### config.mk
export PLATFORM = ihp-sg13g2
export DESIGN_NAME = controller_sequencer
export DESIGN_NICKNAME = d
export VERILOG_FILES = /design/src/rtl/controller_sequencer_pkg.sv /design/src/rtl/controller_sequencer_ring_counter.sv /design/src/rtl/controller_sequencer.sv
export SDC_FILE = /design/constraint.sdc
export NUM_CORES = 1
export LEC_CHECK = 0
export BUFFER_PORTS_ARGS = -buffer_cell sg13g2_buf_2
export CELL_PAD_IN_SITES_DETAIL_PLACEMENT = 1
export CELL_PAD_IN_SITES_GLOBAL_PLACEMENT = 2
export CORE_AREA = 22 22 85 88
export CTS_BUF_LIST = sg13g2_buf_4
export CTS_CLUSTER_DIAMETER = 30
export DETAILED_ROUTE_END_ITERATION = 6
export DIE_AREA = 0 0 107 110
export PLACE_DENSITY = 0.82
export SYNTH_ARGS = -nofsm -noshare
export SYNTH_HDL_FRONTEND = slang
export SYNTH_SLANG_ARGS = --single-unit
### constraint.sdc
create_clock -name clk -period 1.15 [get_ports clk]
set_input_delay 0.0575 -clock clk [delete_from_list [all_inputs] [get_ports clk]]
set_output_delay 0.0575 -clock clk [all_outputs]
set_load 0.005 [all_outputs]
### src/rtl/controller_sequencer_pkg.sv
// Shared constants for the W-bus controller/sequencer: opcodes, one-hot
// T-state encodings, control-word bit positions and the idle control word.
package controller_sequencer_pkg;

  localparam int unsigned OP_W = 4;
  localparam int unsigned T_W  = 6;
  localparam int unsigned CW_W = 12;

  localparam logic [OP_W-1:0] OP_LDA = 4'h0;
  localparam logic [OP_W-1:0] OP_ADD = 4'h1;
  localparam logic [OP_W-1:0] OP_SUB = 4'h2;
  localparam logic [OP_W-1:0] OP_OUT = 4'hE;
  localparam logic [OP_W-1:0] OP_HLT = 4'hF;

  localparam logic [T_W-1:0] T1 = 6'b000001;
  localparam logic [T_W-1:0] T2 = 6'b000010;
  localparam logic [T_W-1:0] T3 = 6'b000100;
  localparam logic [T_W-1:0] T4 = 6'b001000;
  localparam logic [T_W-1:0] T5 = 6'b010000;
  localparam logic [T_W-1:0] T6 = 6'b100000;

  localparam int unsigned CW_CP   = 0;
  localparam int unsigned CW_EP   = 1;
  localparam int unsigned CW_LM_N = 2;
  localparam int unsigned CW_CE_N = 3;
  localparam int unsigned CW_LI_N = 4;
  localparam int unsigned CW_EI_N = 5;
  localparam int unsigned CW_LA_N = 6;
  localparam int unsigned CW_EA   = 7;
  localparam int unsigned CW_SU   = 8;
  localparam int unsigned CW_EU   = 9;
  localparam int unsigned CW_LB_N = 10;
  localparam int unsigned CW_LO_N = 11;

  // All active-low strobes high, all active-high strobes low.
  localparam logic [CW_W-1:0] CW_INACTIVE = 12'hC7C;

  // True for opcodes that do real work; everything else executes as NOP.
  function automatic logic is_defined_op(input logic [OP_W-1:0] op);
    return (op == OP_LDA) || (op == OP_ADD) || (op == OP_SUB) ||
           (op == OP_OUT) || (op == OP_HLT);
  endfunction

endpackage

### src/rtl/controller_sequencer_ring_counter.sv
// One-hot T-state ring counter.
// Ports: clk, clr (sync clear to T1), hold (freeze), wrap (return to T1
// early), state (one-hot, bit0 = T1). A non-one-hot state recovers to T1.
module controller_sequencer_ring_counter
  import controller_sequencer_pkg::*;
(
  input  logic           clk,
  input  logic           clr,
  input  logic           hold,
  input  logic           wrap,
  output logic [T_W-1:0] state
);

  always_ff @(posedge clk) begin
    if (clr) begin
      state <= T1;
    end else if (!$onehot(state)) begin
      state <= T1;
    end else if (hold) begin
      state <= state;
    end else if (wrap) begin
      state <= T1;
    end else begin
      state <= {state[T_W-2:0], state[T_W-1]};
    end
  end

endmodule

### src/rtl/controller_sequencer.sv
// Controller/sequencer for the 8-bit W-bus processor. A one-hot ring
// T1..T6 sequences fetch (T1-T3) and execute (T4-T6); the control word is
// decoded combinationally from {t_state, op_code}.
// Ports: clk, clr (sync active-high clear), op_code (from IR);
//   strobes cp, ep, lm_n, ce_n, li_n, ei_n, la_n, ea, su, eu, lb_n, lo_n;
//   hlt (registered halt flag); t_state (one-hot, bit0 = T1).
// Build option: define SKIP_NOP_EN to wrap the ring to T1 right after the
// last useful T-state of LDA, OUT and NOP instead of always using six states.
module controller_sequencer
  import controller_sequencer_pkg::*;
(
  input  logic            clk,
  input  logic            clr,
  input  logic [OP_W-1:0] op_code,
  output logic            cp,
  output logic            ep,
  output logic            lm_n,
  output logic            ce_n,
  output logic            li_n,
  output logic            ei_n,
  output logic            la_n,
  output logic            ea,
  output logic            su,
  output logic            eu,
  output logic            lb_n,
  output logic            lo_n,
  output logic            hlt,
  output logic [T_W-1:0]  t_state
);

  logic [CW_W-1:0] cw;
  logic            hlt_entry_c;
  logic            hold_c;
  logic            wrap_c;

  // HLT is recognised in T4; the ring must not leave T4 on that same edge.
  assign hlt_entry_c = (t_state == T4) && (op_code == OP_HLT);
  assign hold_c      = hlt || hlt_entry_c;

`ifdef SKIP_NOP_EN
  // Early return to T1 once the instruction has no further strobes.
  assign wrap_c = ((t_state == T3) && !is_defined_op(op_code)) ||
                  ((t_state == T4) && (op_code == OP_OUT)) ||
                  ((t_state == T5) && (op_code == OP_LDA));
`else
  assign wrap_c = 1'b0;
`endif

  controller_sequencer_ring_counter u_ring (
    .clk   (clk),
    .clr   (clr),
    .hold  (hold_c),
    .wrap  (wrap_c),
    .state (t_state)
  );

  // Halt flag: set on the T4 edge of HLT, cleared only by clr.
  always_ff @(posedge clk) begin
    if (clr) begin
      hlt <= 1'b0;
    end else if (hlt_entry_c) begin
      hlt <= 1'b1;
    end
  end

  // Control-word decode; idle while clearing or halted.
  always_comb begin
    cw = CW_INACTIVE;
    if (!clr && !hlt) begin
      case (t_state)
        T1: begin
          cw[CW_EP]   = 1'b1;
          cw[CW_LM_N] = 1'b0;
        end
        T2: cw[CW_CP] = 1'b1;
        T3: begin
          cw[CW_CE_N] = 1'b0;
          cw[CW_LI_N] = 1'b0;
        end
        T4: begin
          case (op_code)
            OP_LDA, OP_ADD, OP_SUB: begin
              cw[CW_EI_N] = 1'b0;
              cw[CW_LM_N] = 1'b0;
            end
            OP_OUT: begin
              cw[CW_EA]   = 1'b1;
              cw[CW_LO_N] = 1'b0;
            end
            default: ;
          endcase
        end
        T5: begin
          case (op_code)
            OP_LDA: begin
              cw[CW_CE_N] = 1'b0;
              cw[CW_LA_N] = 1'b0;
            end
            OP_ADD, OP_SUB: begin
              cw[CW_CE_N] = 1'b0;
              cw[CW_LB_N] = 1'b0;
            end
            default: ;
          endcase
        end
        T6: begin
          if ((op_code == OP_ADD) || (op_code == OP_SUB)) begin
            cw[CW_EU]   = 1'b1;
            cw[CW_LA_N] = 1'b0;
            cw[CW_SU]   = (op_code == OP_SUB);
          end
        end
        default: ;
      endcase
    end
  end

  assign cp   = cw[CW_CP];
  assign ep   = cw[CW_EP];
  assign lm_n = cw[CW_LM_N];
  assign ce_n = cw[CW_CE_N];
  assign li_n = cw[CW_LI_N];
  assign ei_n = cw[CW_EI_N];
  assign la_n = cw[CW_LA_N];
  assign ea   = cw[CW_EA];
  assign su   = cw[CW_SU];
  assign eu   = cw[CW_EU];
  assign lb_n = cw[CW_LB_N];
  assign lo_n = cw[CW_LO_N];

endmodule

* Yosys cells after proc, flatten, opt, wreduce, memory -nomap -nowiden *
Cells that the tools add are included.

cells by class
  add/subtract/negate cells = 5
  equal/unequal tests = 11
  multiplexer cells = 19
  bitwise gates (word level) = 1
  reduce and logical (&&, ||, !) cells = 10

operators by type and width
  cell                                                  number
  two-way mux 1 bit                                     13
  two-way mux 12 bit                                    1
  equality test 4 bit (second input constant)           2
  adder 1 x 1 -> 2 bit                                  3
  adder 3 bit                                           2
  equality test 6 x 1 -> 1 bit (second input constant)  1
  equality test 6 x 2 -> 1 bit (second input constant)  1
  equality test 6 x 3 -> 1 bit (second input constant)  1
  equality test 6 x 4 -> 1 bit (second input constant)  1
  equality test 6 x 5 -> 1 bit (second input constant)  1
  equality test 6 bit (second input constant)           1
  one-hot mux 1 bit (2 select lines)                    3
  equality test 4 x 1 -> 1 bit (second input constant)  1
  equality test 4 x 2 -> 1 bit (second input constant)  1
  zero test 4 bit                                       1
  two-way mux 2 bit                                     2
  OR reduction 2 bit                                    2
  equality test 3 x 1 -> 1 bit (second input constant)  1
  OR reduction 3 bit                                    1
  logical AND 1 bit                                     2
  zero test 1 bit                                       2
  logical OR 1 bit                                      2
  NOT 1 bit                                             1

word-level totals
  flip-flop bits (word level) = 7
  input port bits = 6
  output and inout bits = 19

* Logic depth before layout (Yosys ltp) *
Gate-level depths: netlist of run 1.

  depth after elaboration = 6
  gate-level depth with buffers = 5
  gate-level depth less buffers = 4

* Hierarchy *
Synthesis of run 1 repeated with hierarchy kept, for this count alone.

unflattened totals
  cells, all modules = 100
  area, all modules = 1266.4 um^2

modules (own cells, without submodules)
  module                             times used  cells each  area each (um^2)
  controller_sequencer_ring_counter  1           53          751.2
  controller_sequencer               1           47          515.3

* Worst setup path before layout of run 1 *
No wires, ideal clock.

  path kind = reg2reg
  start point = register u_ring.state[0]
  end point = register u_ring.state[3]
  arrival = 0.885 ns
  required time = 1.010 ns
  slack = 0.125 ns
  stages on the path, launching flop included = 6
  path buffers = 1
  clock period less this slack = 1.025 ns
  path through = dfrbpq_1 > buf_16 > nor4_2 > and4_1 > o21ai_1 > a221oi_1

between the ends
  word-level cells in the longest chain between the ends = 6

RTL lines
  item                                             RTL line                                 text
  from (decl)                                      controller_sequencer_ring_counter.sv:11  output logic [T_W-1:0] state
  from (signal assigned)                           controller_sequencer_ring_counter.sv:20  state <= state;
  from (signal assigned)                           controller_sequencer_ring_counter.sv:24  state <= {state[T_W-2:0], state[T_W-1]};
  adder 1 x 1 -> 2 bit (not written as such)       controller_sequencer_ring_counter.sv:17  end else if (!$onehot(state)) begin
  adder 3 bit (not written as such) (2 in series)  controller_sequencer_ring_counter.sv:17
  equality test 3 x 1 -> 1 bit                     controller_sequencer_ring_counter.sv:17
  NOT 1 bit (no line)                              -
  OR reduction 2 bit (no line)                     -

Several ways; a longest one is shown, not always the timed one.
A chain may end at the register's enable or synchronous reset.

* Worst setup path after layout of run 1 *
  start point = register u_ring.state[0]
  end point = output port lo_n

between the ends
  word-level cells in the longest chain between the ends = 3

RTL lines
  item                          RTL line                    text
  equality test 6 x 4 -> 1 bit  controller_sequencer.sv:70  case (t_state)
  two-way mux 1 bit             controller_sequencer.sv:70
  two-way mux 12 bit            controller_sequencer.sv:69  if (!clr && !hlt) begin
  to (decl)                     controller_sequencer.sv:26  output logic lo_n,

No other way between the ends.

==> results of run 1 <==
## path summary, 6_finish.rpt
path                endpoint  depth (start not counted)  slack (ns)
max                     lo_n                          5        0.03
max reg2reg  u_ring.state[3]                          5        0.04
min reg2reg  u_ring.state[5]                          2        0.35
min          u_ring.state[5]                          3        0.20
## state kept, by name, summed over array words and instances, names as in the netlist
name and flops:
u_ring.state 6, hlt 1
## through the flow
stage                     worst slack (ns)  cell area (um^2)
final                               0.0256              1610
after global routing               -0.0608              1610
after CTS                          0.00197              1530
after detailed placement           -0.0536              1450
after global placement              0.0290              1450
after floorplan                      0.125              1270
## kinds of logic after synthesis
group,share of synthesized area
flip-flops,0.280
XOR/XNOR,0.0237
multiplexers,0.0148
AO/OA/AOI/OAI,0.156
buffers and inverters,0.0964
AND/OR/NAND/NOR,0.423
other,0.00594
## power by group
part / switching (mW) / internal [mW] / total (mW)
Clock: 0.0628 / 0.0979 / 0.161
Sequential: 0.0581 / 0.401 / 0.459
Combinational: 0.251 / 0.222 / 0.473
## metal layers
layer / vias up / part of all wire / routed length [um] / global-route usage
Metal1: 418 / - / - / -
Metal3: 10 / 0.40 / 1350 / 0.0596
Metal5: - / 0 / 0 / 0
Metal4: 0 / 0.020 / 69 / 0
Metal2: 358 / 0.58 / 1980 / 0.104
## what timing repair did
item	4_1_cts	5_1_grt
setup buffers	2	5
gates resized for setup	3	10
setup endpoints to repair	9	14
pin swaps	1	7
## cells in the final DEF (no fill, tap or decap), types with 3 or more instances in the layout
cell type / synthesis / layout
buf_2: 0 / 27
buf_1: 0 / 13
nand2_1: 11 / 11
nor2_1: 9 / 8
nand2b_1: 7 / 7
tiehi: 1 / 7
a221oi_1: 6 / 6
nor3_1: 5 / 5
o21ai_1: 5 / 5
nand3_1: 4 / 4
nor4_2: 1 / 4
and2_1: 4 / 4
buf_4: 3 / 4
dfrbpq_2: 0 / 4
a21oi_1: 4 / 3
nor2b_1: 5 / 3
dfrbpq_1: 7 / 3
## area by class of cell
type,count,area (um^2),area share
repair buffers,41,354,0.219
clock buffers,3,43.5,0.0270
multi-input cells,76,804,0.498
clock inverters,1,5.44,0.00337
tie cells,7,50.8,0.0315
flip-flops and latches,7,350,0.217
inverters,1,5.44,0.00337
## worst max-delay path, delay by kind of cell, from the launching register on
kind,cells,cell delay (ns)
DFF,1,0.22
buffers and inverters,2,0.13
and+or+nand+nor,3,0.54
## cell usage after synthesis
library cell / number
nand4_1: 2
nor2b_1: 5
buf_16: 1
nand3b_1: 1
nand2_1: 11
a21oi_1: 4
nand2b_1: 7
a22oi_1: 2
nor3_1: 5
xnor2_1: 1
inv_1: 1
mux2_1: 1
and4_1: 2
o21ai_1: 5
tiehi: 1
a221oi_1: 6
xor2_1: 1
or4_1: 1
nand3_1: 4
buf_8: 1
nor4_2: 1
dfrbpq_1: 7
and2_1: 4
and3_1: 1
nor4_1: 3
buf_4: 3
nor2_1: 9
==> flow_results.xml, run 1 <==
<?xml version="1.0" encoding="UTF-8"?>
<metrics>
  <group name="floorplan">
    <metric name="die_h" unit="um">110</metric>
    <metric name="taps" unit="">0</metric>
    <metric name="row_count" unit="">17</metric>
    <metric name="floorplan.die_area" unit="mm^2">0.0118</metric>
    <metric name="initial_core_util" unit="">0.303</metric>
    <metric name="die_w" unit="um">107</metric>
    <metric name="core" unit="mm^2">0.00404</metric>
    <metric name="boundaryPins" unit="">25</metric>
  </group>
  <group name="sta">
    <metric name="achievable-frequency" unit="MHz">889</metric>
    <metric name="hold_viol" unit="">0</metric>
    <metric name="max_slew_margin" unit="">0.876</metric>
    <metric name="timing.final.setup_violations" unit="">0</metric>
    <metric name="timing.final.crit_period" unit="ns">1.12</metric>
    <metric name="unrepaired_setup_endpoints_after_global_routing" unit="">yes</metric>
    <metric name="worst-slew-pin-transition" unit="ns">0.310</metric>
    <metric name="fanout_violations" unit="">0</metric>
    <metric name="worst_hold_slack" unit="ns">0.202</metric>
    <metric name="final.setup_skew" unit="ns">0.00123</metric>
    <metric name="timing_max_transition_violations_final" unit="">0</metric>
    <metric name="timing.setup.tns" unit="ns">0</metric>
    <metric name="timing.final.crit_share" unit="">0.978</metric>
  </group>
  <group name="routing">
    <metric name="first_pass_iters" unit="">4</metric>
    <metric name="number_of_nets_with_antenna_violations_after_routing" unit="">0</metric>
    <metric name="drc" unit="">0</metric>
    <metric name="postRouteWirelength" unit="um">3400</metric>
    <metric name="avg_vias_per_cell" unit="">5.78</metric>
    <metric name="wl_per_cell" unit="um">25.0</metric>
    <metric name="first_iter_violations" unit="">38</metric>
    <metric name="vias_after_detailed_routing" unit="">786</metric>
  </group>
  <group name="placement">
    <metric name="place_inst" unit="">125</metric>
    <metric name="gp_congestion" unit="">0.507</metric>
    <metric name="dp_wirelength" unit="um">2670</metric>
    <metric name="buffer_ports.inserted" unit="">24</metric>
  </group>
  <group name="grt">
    <metric name="grt-ovfl-total" unit="">0</metric>
    <metric name="grt.total_usage" unit="">0.0397</metric>
    <metric name="number_of_global_route_vias_before_repair" unit="">823</metric>
    <metric name="global_route_wire_length_before_repair" unit="um">5100</metric>
    <metric name="antenna_found_initial" unit="">0</metric>
    <metric name="grt_max_degree" unit="">9</metric>
  </group>
  <group name="flow_run">
    <metric name="drv_cap" unit="">0</metric>
  </group>
  <group name="clocking">
    <metric name="postCtsHoldBufs" unit="">0</metric>
    <metric name="clk_transition_reported_paths" unit="ns">0.04</metric>
    <metric name="cts_tree" unit="">done</metric>
    <metric name="cts.root.buffer_cell" unit="">buf_4</metric>
    <metric name="ctsLongestPathBuffers" unit="">2</metric>
    <metric name="clkLatencyLatePin" unit="ns">0.16</metric>
    <metric name="cts_max_level" unit="">1</metric>
    <metric name="clkSinkCount" unit="">7</metric>
    <metric name="cts-buffers-inserted" unit="">3</metric>
  </group>
  <group name="synthesis">
    <metric name="synth_top_area_cell" unit="">dfrbpq_1</metric>
    <metric name="synth_instances" unit="">90</metric>
    <metric name="synth.lib_cells_used.distinct" unit="">27</metric>
    <metric name="ys.warnings.count" unit="">1</metric>
    <metric name="synth.yosys.seq_area_share" unit="">0.280</metric>
    <metric name="ys_seq_elements" unit="">7</metric>
    <metric name="synth_largest_type_area_fraction" unit="">0.280</metric>
    <metric name="post_synth_instance_area" unit="mm^2">0.00122</metric>
    <metric name="synthTopCellsByArea" unit="">dfrbpq_1 (28%), a221oi_1 (7.1%), nand2_1 (6.5%)</metric>
    <metric name="synth.avg_cell_area" unit="um^2">13.6</metric>
  </group>
  <group name="setup_path">
    <metric name="r2r-start" unit="">u_ring.state[0]</metric>
    <metric name="cp.required" unit="ns">1.09</metric>
    <metric name="worst_setup_path_startpoint" unit="">u_ring.state[0]</metric>
    <metric name="setup.worst_path.end_class" unit="">output pin</metric>
    <metric name="startpoint_to_endpoint_class_of_the_critical_path" unit="">reg -&gt; out</metric>
    <metric name="biggest_cell_delay_along_the_critical_path" unit="ns">0.23</metric>
    <metric name="worst-path-max-fanout" unit="">6</metric>
    <metric name="path_common_cell" unit="">nor4_2</metric>
    <metric name="worstPathCellList" unit="">nor4_2 &gt; nand3_1 &gt; nor4_2 &gt; inv_1 &gt; buf_2</metric>
    <metric name="critical_path_arrival" unit="ns">1.07</metric>
    <metric name="cpMaxStageDelayCell" unit="">nor4_2</metric>
    <metric name="critical_path.startpoint_type" unit="">flip-flop</metric>
  </group>
  <group name="power_and_ir_drop">
    <metric name="power.density" unit="mW/mm^2">678</metric>
    <metric name="p_leak" unit="nW">142</metric>
    <metric name="report.power.total" unit="mW">1.09</metric>
    <metric name="ir_drop_worst_case_vdd" unit="V">0.00432</metric>
  </group>
  <group name="worst_hold_path">
    <metric name="hold_startpoint" unit="">clr</metric>
    <metric name="worstHoldPathType" unit="">in -&gt; reg</metric>
  </group>
  <group name="finish">
    <metric name="filler_cell_count" unit="">324</metric>
    <metric name="post_layout_nonfiller_instances" unit="">136</metric>
    <metric name="syn2layout_area_growth" unit="%">31.9</metric>
    <metric name="final_core_util" unit="">0.399</metric>
    <metric name="diodes" unit="">0</metric>
    <metric name="final_nets" unit="">143</metric>
    <metric name="final_layout_size_suffix_gt1_frac" unit="">0.316</metric>
  </group>
  <group name="status">
    <metric name="run_status" unit="">complete, no violations</metric>
  </group>
</metrics>
(Power assumes the default switching activity.)
==> inputs of run 2 (changes only) <==
--- a/constraint.sdc
+++ b/constraint.sdc
@@ -3,2 +3,2 @@
 set_output_delay 0.0575 -clock clk [all_outputs]
-set_load 0.005 [all_outputs]
+set_load 0.1 [all_outputs]
==> run 2 against run 1 <==
Against the previous run: the flow now finishes with violations (negative setup slack); critical path depth rose by 1; sequential share of layout area shrank 5.1 points; wire length grew 23%; power increased by 49%; core utilization increased by 13 points; register-to-register slack about the same; clock-buffer cell count unchanged; critical endpoint is now su; largest cell class unchanged.
==> flow_results.xml, run 2 (synthesis results as in run 1) <==
<?xml version="1.0" encoding="UTF-8"?>
<metrics>
  <group name="status">
    <metric name="run_status" unit="">finished with violations</metric>
    <metric name="violations" unit="">negative setup slack</metric>
  </group>
  <group name="clocking">
    <metric name="ctsLongestPathBuffers" unit="">2</metric>
    <metric name="cts_max_level" unit="">1</metric>
    <metric name="cts.root.buffer_cell" unit="">buf_4</metric>
    <metric name="clk_transition_reported_paths" unit="ns">0.04</metric>
    <metric name="cts_tree" unit="">done</metric>
    <metric name="clkLatencyLatePin" unit="ns">0.17</metric>
    <metric name="clkSinkCount" unit="">7</metric>
    <metric name="cts-buffers-inserted" unit="">3</metric>
  </group>
  <group name="sta">
    <metric name="achievable-frequency" unit="MHz">843</metric>
    <metric name="timing.final.crit_share" unit="">1.03</metric>
    <metric name="timing.final.setup_violations" unit="">5</metric>
    <metric name="fanout_violations" unit="">0</metric>
    <metric name="timing.final.crit_period" unit="ns">1.19</metric>
    <metric name="timing_max_transition_violations_final" unit="">0</metric>
    <metric name="worst_hold_slack" unit="ns">0.277</metric>
    <metric name="hold_viol" unit="">0</metric>
    <metric name="worst-slew-pin-transition" unit="ns">0.217</metric>
    <metric name="setup_slack" unit="ns">-0.0363</metric>
    <metric name="final.setup_skew" unit="ns">0.00378</metric>
    <metric name="unrepaired_setup_endpoints_after_global_routing" unit="">yes</metric>
    <metric name="max_slew_margin" unit="">0.913</metric>
  </group>
  <group name="setup_path">
    <metric name="setup.worst_path.end_class" unit="">output pin</metric>
    <metric name="worstPathCellList" unit="">buf_8 &gt; nor2b_2 &gt; nand3_1 &gt; buf_1 &gt; nor3_1 &gt; buf_4</metric>
    <metric name="crit_buf_inv" unit="">3</metric>
    <metric name="biggest_cell_delay_along_the_critical_path" unit="ns">0.23</metric>
    <metric name="cp.required" unit="ns">1.09</metric>
    <metric name="critical_path.startpoint_type" unit="">flip-flop</metric>
    <metric name="cpMaxStageDelayCell" unit="">dfrbpq_2</metric>
    <metric name="startpoint_to_endpoint_class_of_the_critical_path" unit="">reg -&gt; out</metric>
    <metric name="worst-path-max-fanout" unit="">4</metric>
    <metric name="critical_path_arrival" unit="ns">1.13</metric>
    <metric name="timing.critical_path.max_delay_family" unit="">buffers and inverters</metric>
  </group>
  <group name="routing">
    <metric name="drc" unit="">0</metric>
    <metric name="wl_metal4" unit="um">88</metric>
    <metric name="first_pass_iters" unit="">4</metric>
    <metric name="wl_per_cell" unit="um">27.3</metric>
    <metric name="postRouteWirelength" unit="um">4170</metric>
    <metric name="vias_after_detailed_routing" unit="">921</metric>
    <metric name="metal2_length" unit="um">2500</metric>
    <metric name="metal3_wl" unit="um">1580</metric>
    <metric name="avg_vias_per_cell" unit="">6.02</metric>
    <metric name="first_iter_violations" unit="">61</metric>
    <metric name="number_of_nets_with_antenna_violations_after_routing" unit="">0</metric>
  </group>
  <group name="placement">
    <metric name="placed_instance_area" unit="mm^2">0.00183</metric>
    <metric name="place_inst" unit="">132</metric>
    <metric name="preCtsSetupSlack" unit="ns">-0.0103</metric>
    <metric name="gp_congestion" unit="">0.512</metric>
    <metric name="dp_wirelength" unit="um">2960</metric>
    <metric name="buffer_ports.inserted" unit="">24</metric>
  </group>
  <group name="finish">
    <metric name="registers.top_by_ff_count" unit="">u_ring.state</metric>
    <metric name="filler_cell_count" unit="">288</metric>
    <metric name="reg.largest.list" unit="">u_ring.state: 6 flops, hlt: 1 flops</metric>
    <metric name="mostFrequentLayoutCell" unit="">buf_1</metric>
    <metric name="post_layout_nonfiller_instances" unit="">153</metric>
    <metric name="post-route-cell-area" unit="mm^2">0.00214</metric>
    <metric name="diodes" unit="">0</metric>
    <metric name="layout.area.seq" unit="um^2">356</metric>
    <metric name="final_nets" unit="">160</metric>
    <metric name="syn2layout_area_growth" unit="%">74.9</metric>
    <metric name="largest_register_ffs" unit="">6</metric>
    <metric name="final_layout_size_suffix_gt1_frac" unit="">0.425</metric>
    <metric name="most-common-layout-cells" unit="">buf_1 (24), buf_2 (20), buf_16 (8)</metric>
    <metric name="multi_input_comb_area" unit="um^2">849</metric>
    <metric name="final_core_util" unit="">0.529</metric>
  </group>
  <group name="power_and_ir_drop">
    <metric name="comb_power_share" unit="">0.617</metric>
    <metric name="net_sw_frac" unit="">0.452</metric>
    <metric name="internal_power" unit="mW">0.892</metric>
    <metric name="ir_drop_worst_case_vdd" unit="V">0.00547</metric>
    <metric name="p_leak" unit="nW">121</metric>
    <metric name="switchingPower" unit="mW">0.737</metric>
    <metric name="share_seq_of_total_power" unit="">0.282</metric>
    <metric name="pwr-share-clk" unit="">0.101</metric>
    <metric name="power.density" unit="mW/mm^2">762</metric>
  </group>
  <group name="grt">
    <metric name="antenna_found_initial" unit="">0</metric>
    <metric name="grt-ovfl-total" unit="">0</metric>
    <metric name="grt.total_usage" unit="">0.0499</metric>
    <metric name="global_route_wire_length_before_repair" unit="um">6310</metric>
    <metric name="grt_max_degree" unit="">9</metric>
    <metric name="number_of_global_route_vias_before_repair" unit="">921</metric>
  </group>
  <group name="floorplan">
    <metric name="taps" unit="">0</metric>
    <metric name="die_w" unit="um">107</metric>
    <metric name="row_count" unit="">17</metric>
    <metric name="floorplan.die_area" unit="mm^2">0.0118</metric>
    <metric name="die_h" unit="um">110</metric>
    <metric name="boundaryPins" unit="">25</metric>
    <metric name="initial_core_util" unit="">0.303</metric>
    <metric name="core" unit="mm^2">0.00404</metric>
  </group>
  <group name="flow_run">
    <metric name="drv_cap" unit="">0</metric>
  </group>
  <group name="worst_hold_path">
    <metric name="worstHoldPathType" unit="">in -&gt; reg</metric>
  </group>
</metrics>
==> run 2: path summary, 6_finish.rpt <==
check             slack (ns)  cells past startpoint               to             from
setup reg to reg        0.04                      6  u_ring.state[1]  u_ring.state[1]
setup / recovery       -0.04                      6               su  u_ring.state[5]
hold / removal          0.28                      3              hlt              clr
hold reg to reg         0.36                      2  u_ring.state[5]  u_ring.state[4]
==> run 2: per-stage QoR <==
| stage | power [mW] | TNS [ns] |
|---|---|---|
| 3_3_place_gp | 1.32 | 0 |
| 3_5_place_dp | 1.33 | -0.0103 |
| 4_1_cts | 1.58 | -0.100 |
| 2_1_floorplan | 1.08 | -4.89 |
| 6_report | 1.63 | -0.106 |
| 5_1_grt | 1.70 | -0.663 |
==> run 2: per-layer routing <==
metal / vias to the layer above / track usage / share of wire
Metal3: 24 / 0.0694 / 0.38
Metal1: 452 / - / -
Metal5: - / 0 / 0
Metal4: 0 / 0 / 0.021
Metal2: 445 / 0.138 / 0.60
==> run 2: layout make-up <==
type	instances	share of cell area
clock buffer	3	0.0204
clock inverter	1	0.00254
inverter	1	0.00509
multi-input combinational	76	0.397
sequential	7	0.166
tie	7	0.0237
timing repair buffer	58	0.385
==> run 2: repair_timing <==
action	4_1_cts	5_1_grt
setup buffers	14	7
setup endpoints to repair	8	16
hold endpoints to repair	0	0
pin swaps	7	11
resized for setup	13	16
hold buffers	0	0
==> run 2: power by group through the flow <==
stage,combinational (mW),sequential [mW],clock (mW)
5_1_grt,1.06,0.464,0.179
4_1_cts,0.955,0.456,0.166
6_report,1.00,0.459,0.165
2_1_floorplan,0.482,0.595,0
3_3_place_gp,0.862,0.454,0
3_5_place_dp,0.870,0.464,0
==> run 2: worst reg2reg max path, stage by stage, from the launching register on <==
cell      delay, ns
dfrbpq_2       0.23
buf_2          0.12
xor2_1         0.13
mux2_1         0.13
a221oi_1       0.07
buf_2          0.13
a221oi_1       0.16
